==> config.mk <==
export PLATFORM = ihp-sg13g2
export DESIGN_NAME = ffe_mac_engine
export DESIGN_NICKNAME = d
export VERILOG_FILES = /design/src/rtl/ffe_pkg.sv /design/src/rtl/ffe_round_sat.sv /design/src/rtl/ffe_mac_engine.sv
export SDC_FILE = /design/constraint.sdc
export NUM_CORES = 1
export LEC_CHECK = 0
export BUFFER_PORTS_ARGS = -buffer_cell sg13g2_buf_2
export CORE_MARGIN = 22
export CORE_UTILIZATION = 35
export DETAILED_ROUTE_END_ITERATION = 8
export PLACE_DENSITY_LB_ADDON = 0.15
export SLEW_MARGIN = 20
export SYNTH_ARGS = -nofsm -noshare
export SYNTH_HDL_FRONTEND = slang
export SYNTH_SLANG_ARGS = --single-unit
==> constraint.sdc <==
create_clock -name ffe_clk -period 7.1 [get_ports ffe_clk]
set_input_delay 0.71 -clock ffe_clk [delete_from_list [all_inputs] [get_ports ffe_clk]]
set_output_delay 0.71 -clock ffe_clk [all_outputs]
set_load 0.05 [all_outputs]
==> src/rtl/ffe_pkg.sv <==
// ffe_pkg: shared FSM encoding, default widths and round/saturate helper for the FFE datapath
package ffe_pkg;
  typedef enum logic [1:0] {IDLE, MAC, DONE} state_t;
  localparam int DEF_IO_W = 12;
  localparam int DEF_COEF_W = 12;
  localparam int DEF_DEPTH = 4;
  function automatic logic signed [63:0] round_sat(input logic signed [63:0] acc, input int frac, input int w);
    logic signed [63:0] r, hi, lo;
    r = (acc + (64'sd1 <<< (frac - 1))) >>> frac;
    hi = (64'sd1 <<< (w - 1)) - 64'sd1;
    lo = -hi - 64'sd1;
    return r > hi ? hi : r < lo ? lo : r;
  endfunction
endpackage

==> src/rtl/ffe_round_sat.sv <==
// ffe_round_sat: round-half-up by FRAC_BITS then clamp i_acc to a signed OUT_WIDTH o_y
module ffe_round_sat import ffe_pkg::*; #(
  parameter int ACC_WIDTH = 26,
  parameter int OUT_WIDTH = 12,
  parameter int FRAC_BITS = 10
) (
  input  logic signed [ACC_WIDTH-1:0] i_acc,
  output logic signed [OUT_WIDTH-1:0] o_y
);
  assign o_y = OUT_WIDTH'(round_sat(64'(i_acc), FRAC_BITS, OUT_WIDTH));
endmodule

==> src/rtl/ffe_mac_engine.sv <==
// ffe_mac_engine: walks DEPTH taps per sample, multiply-accumulates with a coefficient bank, rounds/saturates to y_out
module ffe_mac_engine import ffe_pkg::*; #(
  parameter int IN_OUT_BUS_WIDTH = DEF_IO_W,
  parameter int COEF_WIDTH = DEF_COEF_W,
  parameter int DEPTH = DEF_DEPTH,
  parameter int ADDR_SIZE = $clog2(DEPTH),
  parameter int FRAC_BITS = 10,
  parameter int ACC_WIDTH = IN_OUT_BUS_WIDTH + COEF_WIDTH + ADDR_SIZE
) (
  input  logic                               ffe_clk,
  input  logic                               rst,
  input  logic                               sample_valid,
  input  logic                               coef_wr_en,
  input  logic [ADDR_SIZE-1:0]               coef_wr_addr,
  input  logic signed [COEF_WIDTH-1:0]       coef_wr_data,
  input  logic signed [IN_OUT_BUS_WIDTH-1:0] rd_data,
  output logic                               rd_en,
  output logic [ADDR_SIZE-1:0]               rd_addr,
  output logic                               shift_en,
  output logic signed [IN_OUT_BUS_WIDTH-1:0] y_out,
  output logic                               y_valid,
  output logic                               busy,
  output logic                               overrun
);
  localparam int PW = IN_OUT_BUS_WIDTH + COEF_WIDTH;
  state_t r_state, w_next;
  logic [ADDR_SIZE-1:0] r_cnt;
  logic signed [ACC_WIDTH-1:0] r_acc;
  logic signed [COEF_WIDTH-1:0] r_coef [DEPTH];
  logic signed [IN_OUT_BUS_WIDTH-1:0] r_y, w_y;
  logic r_yv, r_ovr, w_last;
  logic signed [PW-1:0] w_prod;
  assign w_last = r_cnt == ADDR_SIZE'(DEPTH - 1);
  always_comb begin
    w_next = r_state;
    w_next = r_state == IDLE ? (sample_valid ? MAC : IDLE) :
             r_state == MAC  ? (w_last ? DONE : MAC) : IDLE;
  end
  always_ff @(posedge ffe_clk)
    if (rst) r_state <= IDLE;
    else r_state <= w_next;
  assign rd_en = r_state == MAC;
  assign rd_addr = rd_en ? r_cnt : '0;
  assign shift_en = r_state == DONE;
  assign busy = r_state != IDLE;
  assign w_prod = PW'(rd_data) * PW'(r_coef[r_cnt]);
  always_ff @(posedge ffe_clk) begin
    if (rst) begin
      r_cnt <= '0;
      r_acc <= '0;
      r_y <= '0;
      r_yv <= 1'b0;
      r_ovr <= 1'b0;
      for (int k = 0; k < DEPTH; k++) r_coef[k] <= '0;
    end else begin
      r_yv <= r_state == DONE;
      r_ovr <= sample_valid && busy;
      if (coef_wr_en) r_coef[coef_wr_addr] <= coef_wr_data;
      if (r_state == IDLE && sample_valid) begin
        r_acc <= '0;
        r_cnt <= '0;
      end
      if (r_state == MAC) begin
        r_acc <= r_acc + ACC_WIDTH'(w_prod);
        r_cnt <= w_last ? '0 : r_cnt + ADDR_SIZE'(1);
      end
      if (r_state == DONE) r_y <= w_y;
    end
  end
  ffe_round_sat #(.ACC_WIDTH(ACC_WIDTH), .OUT_WIDTH(IN_OUT_BUS_WIDTH), .FRAC_BITS(FRAC_BITS)) u_rs (
    .i_acc(r_acc),
    .o_y(w_y)
  );
  assign y_out = r_y;
  assign y_valid = r_yv;
  assign overrun = r_ovr;
endmodule

==> results of run 1 <==
-- synthesized netlist by cell type, drive strengths merged --
cell type	count	area share [%]
or3	10	0.51
a221oi	20	1.2
mux4	14	2.1
dfrbpq	94	18
nand3	36	1.3
or2	33	1.2
nor2b	56	2.1
inv	51	1.1
nand2b	69	2.5
a22oi	72	3.1
nor4	10	0.52
and2	53	1.9
nand3b	11	0.56
nor3	34	1.2
mux2	54	4.0
xor2	98	5.7
xnor2	247	14
and4	6	0.35
o21ai	210	7.6
buf	218	8.6
or4	3	0.17
a21oi	141	5.3
a21o	40	2.0
tiehi	1	0.029
and3	18	0.91
nand4	19	0.82
nor2	182	5.3
nand2	246	7.2
-- power breakdown --
group	switching [W]	internal [W]
sequential	0.0000254	0.000756
combinational	0.000352	0.000262
clock	0.000176	0.000339
total	0.000553	0.00136
-- tightest hold or removal path: stages, from the launching register on --
cell and delay, ns:
dfrbpq_1 0.18, nand2_1 0.04, o21ai_1 0.04
-- routing by layer --
metal | GRT usage, % | routed length [um] | vias to the layer above
Metal1 | - | - | 6882
Metal2 | 16.17 | 26140 | 5777
Metal3 | 12.48 | 25290 | 207
Metal4 | 0.008763 | 1032 | 0
Metal5 | 0 | 0 | -
-- registers in the layout (all words and copies together), names as in the netlist, named ones only --
| name | flops |
|---|---|
| y_valid | 1 |
| y_out | 12 |
| r_acc | 26 |
| overrun | 1 |
| r_coef | 48 |
| r_state | 2 |
| r_cnt | 2 |
-- metrics by stage --
stage / worst slack (ns) / area [um2]
final: 1.551 / 25550
after global routing: 1.073 / 25550
after CTS: 1.592 / 25550
after detailed placement: 1.613 / 24790
after global placement: 1.704 / 24790
after floorplan: 2.649 / 25760
-- area by class of cell --
class | count | area [um2] | area share [%]
timing repair buffer | 152 | 1190 | 4.658
multi-input combinational | 1682 | 18040 | 70.59
clock buffer | 17 | 749.3 | 2.933
tie | 94 | 682.2 | 2.670
clock inverter | 2 | 10.89 | 0.04261
sequential | 94 | 4605 | 18.02
inverter | 51 | 277.6 | 1.086
-- cell usage in the layout (no fill, tap or decap), types with 2 or more instances in the layout --
master    Yosys  routed
and3_1       17      17
nand3_1      36      36
a21o_1       40      40
nand3b_1     11      11
nor2b_1      53      53
a21oi_1     131     131
and2_1       52      52
nand2_1     241     241
nand2b_1     68      68
nor2_2        2       2
buf_16        4      16
buf_2        52      48
mux4_1       14      14
nor2_1      180     180
or2_1        30      30
or4_1         3       3
nand4_1      19      19
or3_1        10      10
xor2_1       98      98
xnor2_1     247     247
mux2_2       14      14
a21oi_2      10      10
buf_1       131     104
tiehi         1      94
nand2_2       5       5
nor4_2        2       2
a221oi_1     20      20
nor2b_2       3       3
nor3_1       34      34
nor4_1        8       8
dfrbpq_1     94      94
a22oi_1      72      72
inv_1        51      53
o21ai_1     210     210
and4_1        6       6
mux2_1       40      40
or2_2         3       3
-- logic make-up after synthesis --
family	count (synthesis)	share of synthesized area, %
muxes	68	6.134
and+or+nand+nor	786	26.58
xor gates and xnor gates	345	19.96
other	1	0.02893
AOI/OAI and AO/OA	483	19.21
buffers and inverters	269	9.728
DFF	94	18.36
-- final timing paths --
check / start / endpoint / cells after the start
worst min-delay path: r_coef[3][0] / r_coef[3][0] / 2
worst min register to register: r_coef[3][0] / r_coef[3][0] / 2
worst max-delay path: flop / r_acc[24] / 29
worst max register to register: flop / r_acc[24] / 29
==> results.md, run 1 <==
* Clock Tree Buf Depth at 2
* GP Congestion at 0.4956
* Critical Path Max Stage Delay at 0.48 ns
* CTS tree: built
* Power after layout at 0.001913 W
* Inserted Clock Buffers at 17
* R2R Setup Slk at 1.55 ns
* Cell repeated most along the worst path: o21ai_1
* Peak VDD IR at 1972 uV
* Vias in the first global route at 12970
* Final Routed Wirelength at 52460 um
* Die X at 311.7 um
* Fmax at 180.2 MHz
* Reg clk slew, reported paths at 0.04 ns
* Max_cap viols at 0
* Die area at 97180 um2
* Failing checks: fanout limit
* DR iter-0 viols at 635
* Final Hold Fails at 0
* # IOs at 49
* Worst Path Required at 7.28 ns
* CTS resizes at 0
* Synthesized area per cell at 12.26 um2
* First-pass GRT wire length at 82270 um
* Core Util, Final at 36.12%
* Crit start category: flop
* Number of filler cells placed in the layout at 4725
* Worst slew pin tran at 0.5837 ns
* Tapcell count at 0
* Status: finished, violations left
* Synthesized area at 25090 um2
* Area growth from synthesis to layout at 1.844%
* Kind of critical path: flop to flop
* Slowest cell on the critical path: a221oi_1
* WP data arrival at 5.73 ns
* Max_slew headroom at 76.72%
* Final standard cell count with taps included and fillers excluded at 2092
* Post-Synthesis Cells at 2046
* CTS sink count at 94
* DR vias/cell at 6.150
* Crit path buf inv count at 2
* Placed cells at 2073
* Final nets at 2122
* Gr usage total at 7.084%
* Diode count at 0
* ANT nets after route at 0
* Hpwl dp at 44100 um
* RSZ-0062 raised after global routing: false
* First-pass iteration count of the detailed router at 4
* Post-synth cell types at 42
* Routed vias at 12870
* H-Tree Depth at 4
* Worst Hold Class: flop to flop
* Register bit count reported by yosys at 94
* Antenna violations before repair at 1
* Final Max Slew Viols at 0
* Row count at 70
* Yosys warns at 1
* Clk Latency, worst-skew pair at 0.32 ns
* Critical path's top delay family: compound AO/OA/AOI/OAI gates
* Root Driver: buf_8
* # port buffers at 48
* Starting Density at 35.46%
* Cell Pwr Density at 74.86 nW/um2
* Final period util at 78.15%
* Drt wl/cell at 25.08 um
* Final hold slack at 0.2944 ns
* Post-CTS setup buffers at 0
* Grt ovf at 0
* Seq/Total Area, Yosys at 18.36%
* Post-CTS Hold Buffers at 0
* Period minus WS final at 5.549 ns
* Final setup viols at 0
* Fin Clk Skew at 0.009071 ns
* Static Leak at 2903 nW
* Die Y-Extent at 311.7 um
* Total negative slack at 0 ns
* Core Area at 70740 um2
* Max-fanout violation count at 1
* Largest net degree at the start of global routing at 17
* Crit path max fanout at 8
* Crit. End Element: flop
* Share of post-route cells with drive strength above 1 at 5.115%
* # DRC at 0
No activity file was read; power rests on OpenSTA's default activity.
==> inputs of run 2 (changes only) <==
--- a/config.mk
+++ b/config.mk
@@ -5,6 +5,7 @@
 export SDC_FILE = /design/constraint.sdc
 export NUM_CORES = 1
 export LEC_CHECK = 0
+export ABC_AREA = 1
 export BUFFER_PORTS_ARGS = -buffer_cell sg13g2_buf_2
 export CORE_MARGIN = 22
 export CORE_UTILIZATION = 35
==> constraint.sdc (replaced) <==
create_clock -name ffe_clk -period 4.7 [get_ports ffe_clk]
set_input_delay 0.47 -clock ffe_clk [delete_from_list [all_inputs] [get_ports ffe_clk]]
set_output_delay 0.47 -clock ffe_clk [all_outputs]
set_load 0.05 [all_outputs]
==> results.md, run 2 <==
* Status: finished, violations left
* Failing checks: fanout limit
* WP data arrival at 4.42 ns
* GP Congestion at 0.4968
* Grt Metal4 use at 0%
* Cell Pwr Density at 136.0 nW/um2
* Synthesized area per cell at 11.07 um2
* Power after layout at 0.003313 W
* Root Driver: buf_8
* DR vias/cell at 5.652
* Grt ovf at 0
* Reg clk slew, reported paths at 0.03 ns
* Final hold slack at 0.2882 ns
* Core Util, Final at 37.38%
* CTS sink count at 94
* Seq/Total Area, Yosys at 19.84%
* Register bit count reported by yosys at 94
* RR Endpoint: r_acc[25]
* Core Area at 65160 um2
* Slowest cell on the critical path: dfrbpq_2
* Diode count at 0
* H-Tree Depth at 4
* GRT Metal2 Usage at 16.63%
* Area after detailed placement at 23490 um2
* Max_cap viols at 0
* First-pass GRT wire length at 78830 um
* Fmax at 235.7 MHz
* Routed vias at 12570
* Antenna violations before repair at 0
* DR iter-0 viols at 523
* ANT nets after route at 0
* Max-fanout violation count at 1
* CTS tree: built
* Main synth FF type: dfrbpq_1
* GR Util Metal3 at 13.20%
* Gr busiest metal: Metal2
* First-pass iteration count of the detailed router at 4
* Design Area, Final at 24360 um2
* Die X at 301.5 um
* Top cell type's share of synthesized area at 19.84%
* Peak VDD IR at 3598 uV
* Worst Path Required at 4.88 ns
* Final setup viols at 0
* Hpwl dp at 43360 um
* Critical Path Max Stage Delay at 0.28 ns
* Final period util at 90.26%
* Clock Tree Buf Depth at 2
* Post-Synthesis Cells at 2098
* Top cells by count, synth: 409 x nand2_1, 212 x inv_1, 205 x nor2_1, 194 x nand3_1, 153 x a21oi_1
* Post-CTS Hold Buffers at 0
* Static Leak at 2604 nW
* R2R Setup Slk at 0.46 ns
* Cell repeated most along the worst path: nand2_2
* Reg2reg path depth at 37
* Fin Clk Skew at 0.01609 ns
* Reg with most FFs: r_coef
* Largest net degree at the start of global routing at 17
* RSZ-0062 raised after global routing: false
* Critical hold path startpoint: r_coef[2][10]
* Max reg flops at 48
* Final nets at 2254
* Tapcell count at 0
* Final Max Slew Viols at 0
* # IOs at 49
* Row count at 67
* Crit start category: flop
* Area growth from synthesis to layout at 4.916%
* Crit path max fanout at 8
* CP endpoint: r_acc[25]
* Die Y-Extent at 301.5 um
* Inserted Clock Buffers at 17
* Synthesized area at 23220 um2
* # port buffers at 48
* Kind of critical path: flop to flop
* Vias in the first global route at 12800
* Yosys top cell by area: dfrbpq_1
* Commonest non-fill, non-tap cell in the layout: nand2_1
* # DRC at 0
* Largest cells by area after synthesis: dfrbpq_1 20%, nand2_1 13%, xnor2_1 9.1%
* Gr usage total at 7.383%
* Final Hold Fails at 0
* Total negative slack at 0 ns
* Yosys warns at 1
* Die area at 90930 um2
* Period minus WS final at 4.242 ns
* Most frequent cells in the layout: 408 x nand2_1, 214 x inv_1, 201 x nor2_1
* Drt wl/cell at 22.74 um
* Post-synth cell types at 37
* Final Routed Wirelength at 50570 um
* Clk Latency, worst-skew pair at 0.31 ns
* Share of post-route cells with drive strength above 1 at 10.93%
* Starting Density at 35.63%
* Crit. End Element: flop
* Most numerous cell in the Yosys netlist: nand2_1
* Worst Hold Class: flop to flop
* Max_slew headroom at 83.25%
* Worst slew pin tran at 0.4201 ns
==> run 2: layer usage <==
layer	vias to the layer above	wire, um	part of all wire, %
Metal1	6800	-	-
Metal2	5615	24980	49
Metal3	153	24580	49
Metal4	2	986	1.9
Metal5	-	21	0.042
==> run 2: worst max-delay path, delay by kind of cell, from the launching register on <==
family | cells | cell delay, ns
buf+inv | 3 | 0.38
flops | 1 | 0.28
simple gates | 25 | 2.13
compound gates | 2 | 0.22
xor+xnor | 7 | 1.12
==> run 2: cell type report <==
type / instances / area, um2
Clock buffer: 17 / 749.3
Clock inverter: 2 / 10.89
Fill cell: 4466 / 40800
Inverter: 227 / 1315
Multi-Input combinational cell: 1672 / 16030
Sequential cell: 94 / 4607
Tie cell: 94 / 682.2
Timing Repair Buffer: 118 / 965.3
==> run 2: logic make-up after synthesis <==
| logic type | count (synthesis) | synth area share, % |
|---|---|---|
| XOR/XNOR | 262 | 16.38 |
| flip-flops | 94 | 19.84 |
| buffers and inverters | 331 | 11.18 |
| AO/OA/AOI/OAI | 292 | 12.21 |
| other | 1 | 0.03126 |
| AND/OR/NAND/NOR | 1118 | 40.35 |
==> run 2: repair_timing <==
item                                    4_1_cts  5_1_grt
endpoints found under the setup margin        0        8
setup buffers                                 0        9
endpoints found under the hold margin         0        0
gates resized for setup                       0       12
==> run 2: worst min-delay path by stage <==
stage / to / cells past startpoint
2_1_floorplan: r_coef[0][9] / 2
5_1_grt: r_coef[3][8] / 3
4_1_cts: r_coef[0][9] / 2
6_report: r_coef[2][10] / 2
3_5_place_dp: r_coef[0][9] / 2
3_3_place_gp: r_coef[2][9] / 2
==> run 2: power breakdown <==
group | internal, W | switching, W
sequential | 0.00116 | 0.0000418
clock | 0.000511 | 0.000247
combinational | 0.000538 | 0.000816
==> run 2: through the flow <==
step,setup slack (ns),instances
after global routing,0.004786,2224
after floorplan,1.229,2191
final,0.4580,2224
after CTS,0.1566,2215
after detailed placement,0.1920,2196
after global placement,0.2554,2196
